[src/rtl/seq_mult_param_if.sv]
// seq_mult_param_if: start/busy/done handshake and operand/product bus for seq_mult_param
interface seq_mult_param_if #(parameter int WIDTH = 8);
    logic               start;
    logic               signed_mode;
    logic [WIDTH-1:0]   in1;
    logic [WIDTH-1:0]   in2;
    logic [2*WIDTH-1:0] out;
    logic               busy;
    logic               done;
    modport master (output start, signed_mode, in1, in2, input out, busy, done);
    modport slave (input start, signed_mode, in1, in2, output out, busy, done);
endinterface

[src/rtl/seq_mult_param.sv]
// seq_mult_param: radix-2 shift-add multiplier, signed/unsigned per operation, fixed WIDTH+2 latency
module seq_mult_param #(
    parameter int WIDTH = 8,
    parameter int CNT_W = $clog2(WIDTH + 1)
) (
    input logic            clk,
    input logic            reset,
    seq_mult_param_if.slave bus
);
    typedef enum logic [1:0] {IDLE, RUN, FINISH} state_t;
    state_t             state_q, state_d;
    logic [2*WIDTH-1:0] acc_q, acc_d, mcand_q, mcand_d, out_q, out_d;
    logic [WIDTH-1:0]   mplier_q, mplier_d, mag1, mag2;
    logic [CNT_W-1:0]   cnt_q, cnt_d;
    logic               neg_q, neg_d, busy_q, busy_d, done_q, done_d;
    // Operands are multiplied as magnitudes; the sign is reapplied once at the end
    assign mag1 = (bus.signed_mode & bus.in1[WIDTH-1]) ? ~bus.in1 + 1'b1 : bus.in1;
    assign mag2 = (bus.signed_mode & bus.in2[WIDTH-1]) ? ~bus.in2 + 1'b1 : bus.in2;
    always_ff @(posedge clk) begin
        if (reset) begin
            state_q  <= IDLE;
            acc_q    <= '0;
            mcand_q  <= '0;
            mplier_q <= '0;
            cnt_q    <= '0;
            neg_q    <= 1'b0;
            out_q    <= '0;
            busy_q   <= 1'b0;
            done_q   <= 1'b0;
        end else begin
            state_q  <= state_d;
            acc_q    <= acc_d;
            mcand_q  <= mcand_d;
            mplier_q <= mplier_d;
            cnt_q    <= cnt_d;
            neg_q    <= neg_d;
            out_q    <= out_d;
            busy_q   <= busy_d;
            done_q   <= done_d;
        end
    end
    always_comb begin
        state_d  = state_q;
        acc_d    = acc_q;
        mcand_d  = mcand_q;
        mplier_d = mplier_q;
        cnt_d    = cnt_q;
        neg_d    = neg_q;
        out_d    = out_q;
        done_d   = 1'b0;
        case (state_q)
            IDLE: if (bus.start) begin
                state_d  = RUN;
                acc_d    = '0;
                mcand_d  = {{WIDTH{1'b0}}, mag1};
                mplier_d = mag2;
                neg_d    = bus.signed_mode & (bus.in1[WIDTH-1] ^ bus.in2[WIDTH-1]);
                cnt_d    = CNT_W'(WIDTH);
            end
            RUN: begin
                acc_d    = mplier_q[0] ? acc_q + mcand_q : acc_q;
                mcand_d  = mcand_q << 1;
                mplier_d = mplier_q >> 1;
                cnt_d    = cnt_q - 1'b1;
                state_d  = (cnt_q == CNT_W'(1)) ? FINISH : RUN;
            end
            FINISH: begin
                out_d   = neg_q ? ~acc_q + 1'b1 : acc_q;
                done_d  = 1'b1;
                state_d = IDLE;
            end
            default: state_d = IDLE;
        endcase
        busy_d = (state_d != IDLE);
    end
    assign bus.out  = out_q;
    assign bus.busy = busy_q;
    assign bus.done = done_q;
endmodule

[src/flat_wrapper.sv]
// flat-port wrapper written by rule: the top's interface ports become plain ports
module seq_mult_param_flat 
#(
    parameter int WIDTH = 8,
    parameter int CNT_W = $clog2(WIDTH + 1)
)
  (clk, reset, bus_start, bus_signed_mode, bus_in1, bus_in2, bus_out, bus_busy, bus_done);
  seq_mult_param_if #(.WIDTH(WIDTH)) bus_i ();
  input logic clk;
  input logic reset;
  input wire logic [$bits(bus_i.start)-1:0] bus_start;
  input wire logic [$bits(bus_i.signed_mode)-1:0] bus_signed_mode;
  input wire logic [$bits(bus_i.in1)-1:0] bus_in1;
  input wire logic [$bits(bus_i.in2)-1:0] bus_in2;
  output wire logic [$bits(bus_i.out)-1:0] bus_out;
  output wire logic [$bits(bus_i.busy)-1:0] bus_busy;
  output wire logic [$bits(bus_i.done)-1:0] bus_done;
  assign bus_i.start = bus_start;
  assign bus_i.signed_mode = bus_signed_mode;
  assign bus_i.in1 = bus_in1;
  assign bus_i.in2 = bus_in2;
  assign bus_out = bus_i.out;
  assign bus_busy = bus_i.busy;
  assign bus_done = bus_i.done;
  seq_mult_param #(.WIDTH(WIDTH), .CNT_W(CNT_W)) u_core (.clk(clk), .reset(reset), .bus(bus_i));
endmodule
[config.mk]
export PLATFORM = asap7
export DESIGN_NAME = seq_mult_param_flat
export DESIGN_NICKNAME = d
export VERILOG_FILES = /design/src/rtl/seq_mult_param_if.sv /design/src/rtl/seq_mult_param.sv /design/src/flat_wrapper.sv
export SDC_FILE = /design/constraint.sdc
export NUM_CORES = 1
export LEC_CHECK = 0
export ABC_CLOCK_PERIOD_IN_PS = 466
export BUFFER_PORTS_ARGS = -buffer_cell BUFx2_ASAP7_75t_R
export CORE_AREA = 1 1 11.4 11.6
export CORNER = TC
export DETAILED_ROUTE_END_ITERATION = 10
export DIE_AREA = 0 0 12.4 12.6
export GPL_TIMING_DRIVEN = 0
export PLACE_DENSITY = 0.81
export SETUP_SLACK_MARGIN = 5.0
export SYNTH_ARGS = -nofsm -noshare
export SYNTH_HDL_FRONTEND = slang
export SYNTH_SLANG_ARGS = --single-unit
[constraint.sdc]
# times in ps, capacitances in fF
create_clock -name clk -period 466 [get_ports clk]
set_clock_uncertainty 15 [all_clocks]
set_input_delay 69.9 -clock clk [delete_from_list [all_inputs] [get_ports clk]]
set_output_delay 69.9 -clock clk [all_outputs]
set_load 10 [all_outputs]
==> results of run 1 <==
==> per-stage QoR <==
stage,instances,total power [mW]
2_1_floorplan,489,0.244
3_3_place_gp,601,0.255
3_5_place_dp,601,0.256
4_1_cts,617,0.361
5_1_grt,617,0.370
6_report,617,0.361
==> synthesized netlist by cell type, types with 2 or more instances <==
master,number,area [sq um]
DFFHQNx1,65,19.0
INVx1,42,1.84
BUFx2,36,2.62
NOR2x1,34,2.97
AO21x1,32,2.80
XNOR2x2,30,4.81
AND3x1,26,2.27
OA211x2,23,2.68
OA21x2,23,2.35
OR3x1,23,2.01
AND2x2,22,1.92
XOR2x2,17,2.73
OR2x2,14,1.22
NAND2x1,13,1.14
OA222x2,13,2.27
MAJx2,12,1.57
OAI22x1,8,1.17
AND4x1,6,0.612
BUFx3,6,0.525
OR4x1,6,0.612
OAI21x1,5,0.583
AND5x1,4,0.467
AO32x1,4,0.467
XNOR2x1,4,0.700
AO221x1,3,0.437
AOI211x1,3,0.525
AOI21x1,3,0.350
AOI221x1,2,0.408
OA22x2,2,0.292
==> worst min-delay path, delay by kind of cell <==
kind            cells  cell delay [ps]
buf+inv             1               19
compound gates      1               20
simple gates        1               18
==> sequential cells by signal, summed over array words and instances (netlist names) <==
| name | cells |
|---|---|
| u_core.mplier_q | 8 |
| u_core.mcand_q | 16 |
| u_core.acc_q | 16 |
| u_core.bus.busy | 1 |
| u_core.cnt_q | 4 |
| u_core.neg_q | 1 |
| u_core.bus.done | 1 |
| u_core.bus.out | 16 |
| u_core.state_q | 2 |
==> final timing paths <==
kind / from / endpoint / slack, ps / depth (start not counted)
min: bus_in1[0] / u_core.mcand_q[0]$_SDFFE_PP0P_ / 29 / 3
min reg2reg: u_core.mplier_q[4]$_SDFFE_PP0P_ / u_core.mplier_q[3]$_SDFFE_PP0P_ / 55 / 2
max reg2reg: u_core.acc_q[1]$_SDFFE_PP0P_ / u_core.acc_q[14]$_SDFFE_PP0P_ / 71 / 9
max: u_core.acc_q[1]$_SDFFE_PP0P_ / u_core.acc_q[14]$_SDFFE_PP0P_ / 71 / 9
==> metal layers <==
metal / wire, um / part of all wire
M2: 426 / 0.38
M3: 569 / 0.51
M4: 107 / 0.095
M5: 19 / 0.017
M6: 0 / 0
M7: 0 / 0
==> logic make-up after synthesis <==
family / share of synthesized area
adder cells (fa/ha/maj): 0.0284
AO/OA/AOI/OAI: 0.235
flip-flops: 0.303
buffers and inverters: 0.0839
XOR/XNOR: 0.132
AND/OR/NAND/NOR: 0.218
==> report_power, final <==
group,leakage (nW),internal (mW),total (mW),switching (mW)
Sequential,14.4,0.172,0.177,0.00509
Clock,1.84,0.0546,0.112,0.0573
Combinational,51.4,0.0331,0.0713,0.0382
==> final cells by class <==
type / instances / share of cell area
Tap cell: 76 / 0.0321
Timing Repair Buffer: 36 / 0.0380
Multi-Input combinational cell: 338 / 0.556
Sequential cell: 65 / 0.275
Inverter: 42 / 0.0266
Clock buffer: 16 / 0.0232
Buffer: 44 / 0.0494
==> summary.txt, run 1 <==
outcome = completed
Max Cap Viol = 0
ratio of final minimum period to clock period = 0.848
worst min path class = in2reg
Setup crit start kind = flop
later-pin clock latency in the skew report = 64 ps
Die Width = 12.4 um
commonest cells after routing, fill and taps aside = 82 x BUFx2, 65 x DFFHQNx1, 42 x INVx1
setup violators final = 0
syn_nets = 510
slowest CP cell = DFFHQNx1
pre-CTS setup slack = 78.9 ps
htree depth = 3
Seq/Total Area, Yosys = 0.303
Mapped Cells = 489
port buffer count = 36
final WL = 1120 um
relative slew slack = 0.762
hold_ws = 29.4 ps
M3 Usage GRT = 0.190
CTS Buf Count = 9
detailed-router iteration count before antenna repair = 4
vias in the first global route = 4,157
Diodes inserted = 0
GRT M2 Usage = 0.199
Max VDD drop = 2.21 mV
Mapped Area = 62.6 sq um
DP Wirelength = 873 um
row count = 38
worst path bufs/invs = 1
pwr dens = 5230 mW/mm^2
routed via count = 4,450
crit-path cells = INVx1, FAx1, MAJx2, MAJx2, OA211x2, OA21x2, OR3x1, OA211x2, OR3x1
area grow syn2layout = 10.3%
final global-route overflow total = 0
Starting DRT DRC Count = 124
Leak = 67.6 nW
final core occ = 0.649
commonest non-fill, non-tap cell in the layout = BUFx2
f_max = 2530 MHz
CTS clk-pin slew, worst paths = 34 ps
post-route cell area = 69.0 sq um
GR peak layer = M2
RSZ-0062 raised after global routing = false
Core Box Area = 106 sq um
Synth cell types = 37
Tightest Pin Transition = 76.3 ps
asr flop ratio synth = 0
crit path time final = 395 ps
# IOs = 38
hold_buf cts = 0
nets@finish = 557
post-CTS setup buffer count = 0
Final Max Tran Viols = 0
largest net degree at the start of global routing = 11
Post-DP Area = 67.4 sq um
Post-CTS Resized = 0
gr usage total = 0.0901
Starting Density = 0.588
root buf cell = BUFx2
yosys synthesis warning count = 1
Sink Count = 65
Mean Syn Cell Area = 0.128 sq um
GR Util M4 = 0.0244
wire per inst = 1.82 um
drc violations = 0
CP Capture Type = flop
GP Congestion = 0.604
share of layout cells above drive strength 1 = 0.468
register area = 19.0 sq um
Die H = 12.6 um
CTS Buffer Depth = 2
setup ws final = 71.0 ps
Crit path required time = 511 ps
Fillers = 590
crit path DAT = 440 ps
ys flop type = DFFHQNx1
antenna-violating nets left = 0
Die ar. = 156 sq um
CTS tree = done
setup_tns = 0 ps
drt via density = 7.21
Crit Path Category = reg2reg
Worst path top cell family by delay = compound AO/OA/AOI/OAI gates
crit-path max FO = 8
final hold vios = 0
first-pass GRT wire length = 1860 um
Max stage delay on crit path = 80 ps
multi-input logic area = 38.4 sq um
FF+latch count, synth = 65
Power figures use the tool's default switching activity.
==> run 2, diff against run 1 <==
--- a/config.mk
+++ b/config.mk
@@ -5,14 +5,14 @@
 export SDC_FILE = /design/constraint.sdc
 export NUM_CORES = 1
 export LEC_CHECK = 0
-export ABC_CLOCK_PERIOD_IN_PS = 466
+export ABC_CLOCK_PERIOD_IN_PS = 340
 export BUFFER_PORTS_ARGS = -buffer_cell BUFx2_ASAP7_75t_R
-export CORE_AREA = 1 1 11.4 11.6
+export CORE_AREA = 1 1 11.8 12
 export CORNER = TC
 export DETAILED_ROUTE_END_ITERATION = 10
-export DIE_AREA = 0 0 12.4 12.6
+export DIE_AREA = 0 0 12.8 13
 export GPL_TIMING_DRIVEN = 0
-export PLACE_DENSITY = 0.81
+export PLACE_DENSITY = 0.79
 export SETUP_SLACK_MARGIN = 5.0
 export SYNTH_ARGS = -nofsm -noshare
 export SYNTH_HDL_FRONTEND = slang
==> constraint.sdc (replaced) <==
# times in ps, capacitances in fF
create_clock -name clk -period 340 [get_ports clk]
set_clock_uncertainty 15 [all_clocks]
set_input_delay 51 -clock clk [delete_from_list [all_inputs] [get_ports clk]]
set_output_delay 51 -clock clk [all_outputs]
set_load 10 [all_outputs]
==> run 2 against run 1 <==
Against the previous run:
- the flow now finishes with violations (setup timing)
- via count grew 0.97%
- clock power grew 69%
- final cell count grew 3.4%
- combinational power grew 42%
- routed wire length grew 3.0%
- design area grew 3.7%
- global-route usage shrank 0.31 points
- register-to-register slack lost 83 ps
- largest cell class unchanged
- highest routed layer unchanged
==> summary.txt, run 2 (synthesis results as in run 1) <==
Max VDD drop = 4.72 mV (+110%)
commonest cells after routing, fill and taps aside = 73 x BUFx2, 62 x DFFHQNx1, 42 x INVx1
row count = 40 (+5.3%)
htree depth = 3 (unchanged)
Die Width = 12.8 um (+3.2%)
nets@finish = 575 (+3.2%)
Worst Hold Path EP = u_core.mcand_q[0]$_SDFFE_PP0P_
antenna-violating nets left = 0 (unchanged)
routed via count = 4,493 (+0.97%)
ratio of final minimum period to clock period = 1.04 (+0.189)
Crit Path Category = reg2reg
Hold Path Depth = 3 (unchanged)
Setup crit start kind = flop
final global-route overflow total = 0 (unchanged)
# IOs = 38 (unchanged)
Leak = 73.0 nW (+7.9%)
CP Capture Type = flop
drt via density = 7.04 (-2.4%)
CTS tree = done
hold_buf cts = 0 (unchanged)
post-route cell area = 71.6 sq um (+3.7%)
crit path DAT = 393 ps (-46 ps)
DP Wirelength = 874 um (+0.11%)
pwr dens = 7460 mW/mm^2 (+43%)
CTS clk-pin slew, worst paths = 21 ps (-13 ps)
Starting DRT DRC Count = 104 (-16%)
crit path time final = 352 ps (-42.7 ps)
GP Congestion = 0.605 (+0.22%)
later-pin clock latency in the skew report = 62 ps (-2 ps)
worst min path class = in2reg
commonest non-fill, non-tap cell in the layout = BUFx2
drc violations = 0 (unchanged)
area grow syn2layout = 14.4%
final core occ = 0.617 (-0.0322)
Sink Count = 65 (unchanged)
root buf cell = BUFx4
Die H = 13 um (+3.2%)
wire length on M2 = 443 um (+4.0%)
Die ar. = 166 sq um (+6.5%)
setup ws final = -12.3 ps (-83.3 ps)
Diodes inserted = 0 (unchanged)
routed wl M4 = 92 um (-14%)
detailed-router iteration count before antenna repair = 4 (unchanged)
final hold vios = 0 (unchanged)
Core Box Area = 116 sq um (+9.1%)
f_max = 2840 MHz (+12%)
setup violators final = 3 (+3)
CTS Buf Count = 9 (unchanged)
outcome = finished, violations left
reg-to-reg endpoint = u_core.acc_q[14]$_SDFFE_PP0P_
cells on worst reg2reg path = 10 (+1)
share of layout cells above drive strength 1 = 0.496 (+0.0288)
crit-path max FO = 3 (-5)
Starting Density = 0.539 (-0.0491)
RSZ-0062 raised after global routing = true
final WL = 1160 um (+3.0%)
Hold Startpoint = bus_in1[0]
CTS Buffer Depth = 2 (unchanged)
Max Cap Viol = 0 (unchanged)
RR Startpoint = u_core.acc_q[0]$_SDFFE_PP0P_
vias in the first global route = 4,145 (-0.29%)
Crit path required time = 381 ps (-130 ps)
Post-DP Area = 67.6 sq um (+0.22%)
Final Max Tran Viols = 0 (unchanged)
R2R Setup Slk = -12 ps (-83 ps)
wire per inst = 1.81 um (-0.36%)
relative slew slack = 0.756 (-0.00534)
gr usage total = 0.0870 (-0.00308)
M3 wire length = 601 um (+5.6%)
first-pass GRT wire length = 1890 um (+1.2%)
port buffer count = 36 (unchanged)
violated checks = setup timing
largest net degree at the start of global routing = 11 (unchanged)
Tightest Pin Transition = 78.0 ps (+1.71 ps)
-- run 2: layout make-up --
type	instances	area (sq um)
multi-input combinational	338	38.7
sequential	65	19.0
tap	80	2.33
inverter	42	1.84
fill	593	44.5
clock buffer	15	2.03
timing repair buffer	54	4.26
buffer	44	3.48
-- run 2: metrics by stage --
step	worst slack [ps]	instances	hold slack, ps	power (mW)	setup TNS [ps]
floorplan	-12.4	489	53.7	0.334	-18.4
global placement	-30.4	605	56.0	0.350	-91.5
detailed placement	-34.5	605	55.2	0.351	-115
CTS	-19.1	632	11.8	0.535	-28.4
global route	-18.0	638	10.8	0.549	-54.4
finish	-12.3	638	13.9	0.534	-23.8
-- run 2: repair_timing --
| item | 4_1_cts | 5_1_grt |
|---|---|---|
| setup buffers | 13 | 6 |
| gates resized for setup | 9 | 0 |
| pin swaps | 12 | 8 |
| setup endpoints to repair | 11 | 10 |
-- run 2: worst max-delay path by stage --
stage,end,cells past startpoint,start
finish,u_core.acc_q[14]$_SDFFE_PP0P_,10,u_core.acc_q[0]$_SDFFE_PP0P_
global route,u_core.acc_q[14]$_SDFFE_PP0P_,10,u_core.acc_q[0]$_SDFFE_PP0P_
CTS,u_core.acc_q[14]$_SDFFE_PP0P_,10,u_core.acc_q[0]$_SDFFE_PP0P_
detailed placement,u_core.acc_q[14]$_SDFFE_PP0P_,9,u_core.acc_q[1]$_SDFFE_PP0P_
global placement,u_core.acc_q[14]$_SDFFE_PP0P_,9,u_core.acc_q[1]$_SDFFE_PP0P_
floorplan,u_core.acc_q[14]$_SDFFE_PP0P_,9,u_core.acc_q[1]$_SDFFE_PP0P_
-- run 2: power by group --
group / internal (mW) / switching (mW)
Combinational: 0.0475 / 0.0536
Sequential: 0.237 / 0.00663
Clock: 0.112 / 0.0772
-- run 2: metal layers --
metal	vias to the layer above	track usage	part of all wire
M6	0	0	0
M3	215	0.187	0.52
M7	-	0	0
M5	0	0.0259	0.016
M1	1825	-	-
M4	17	0.0230	0.080
M2	2436	0.186	0.38
-- run 2: critical path, cell delays in order (launching register included) --
cell and delay [ps]:
DFFHQNx1 54, BUFx6f 22, NOR2x2 11, FAx1 22, MAJx2 32, MAJx2 29
OA211x2 34, OA21x2 29, OR3x1 32, OA211x2 37, OR3x1 29
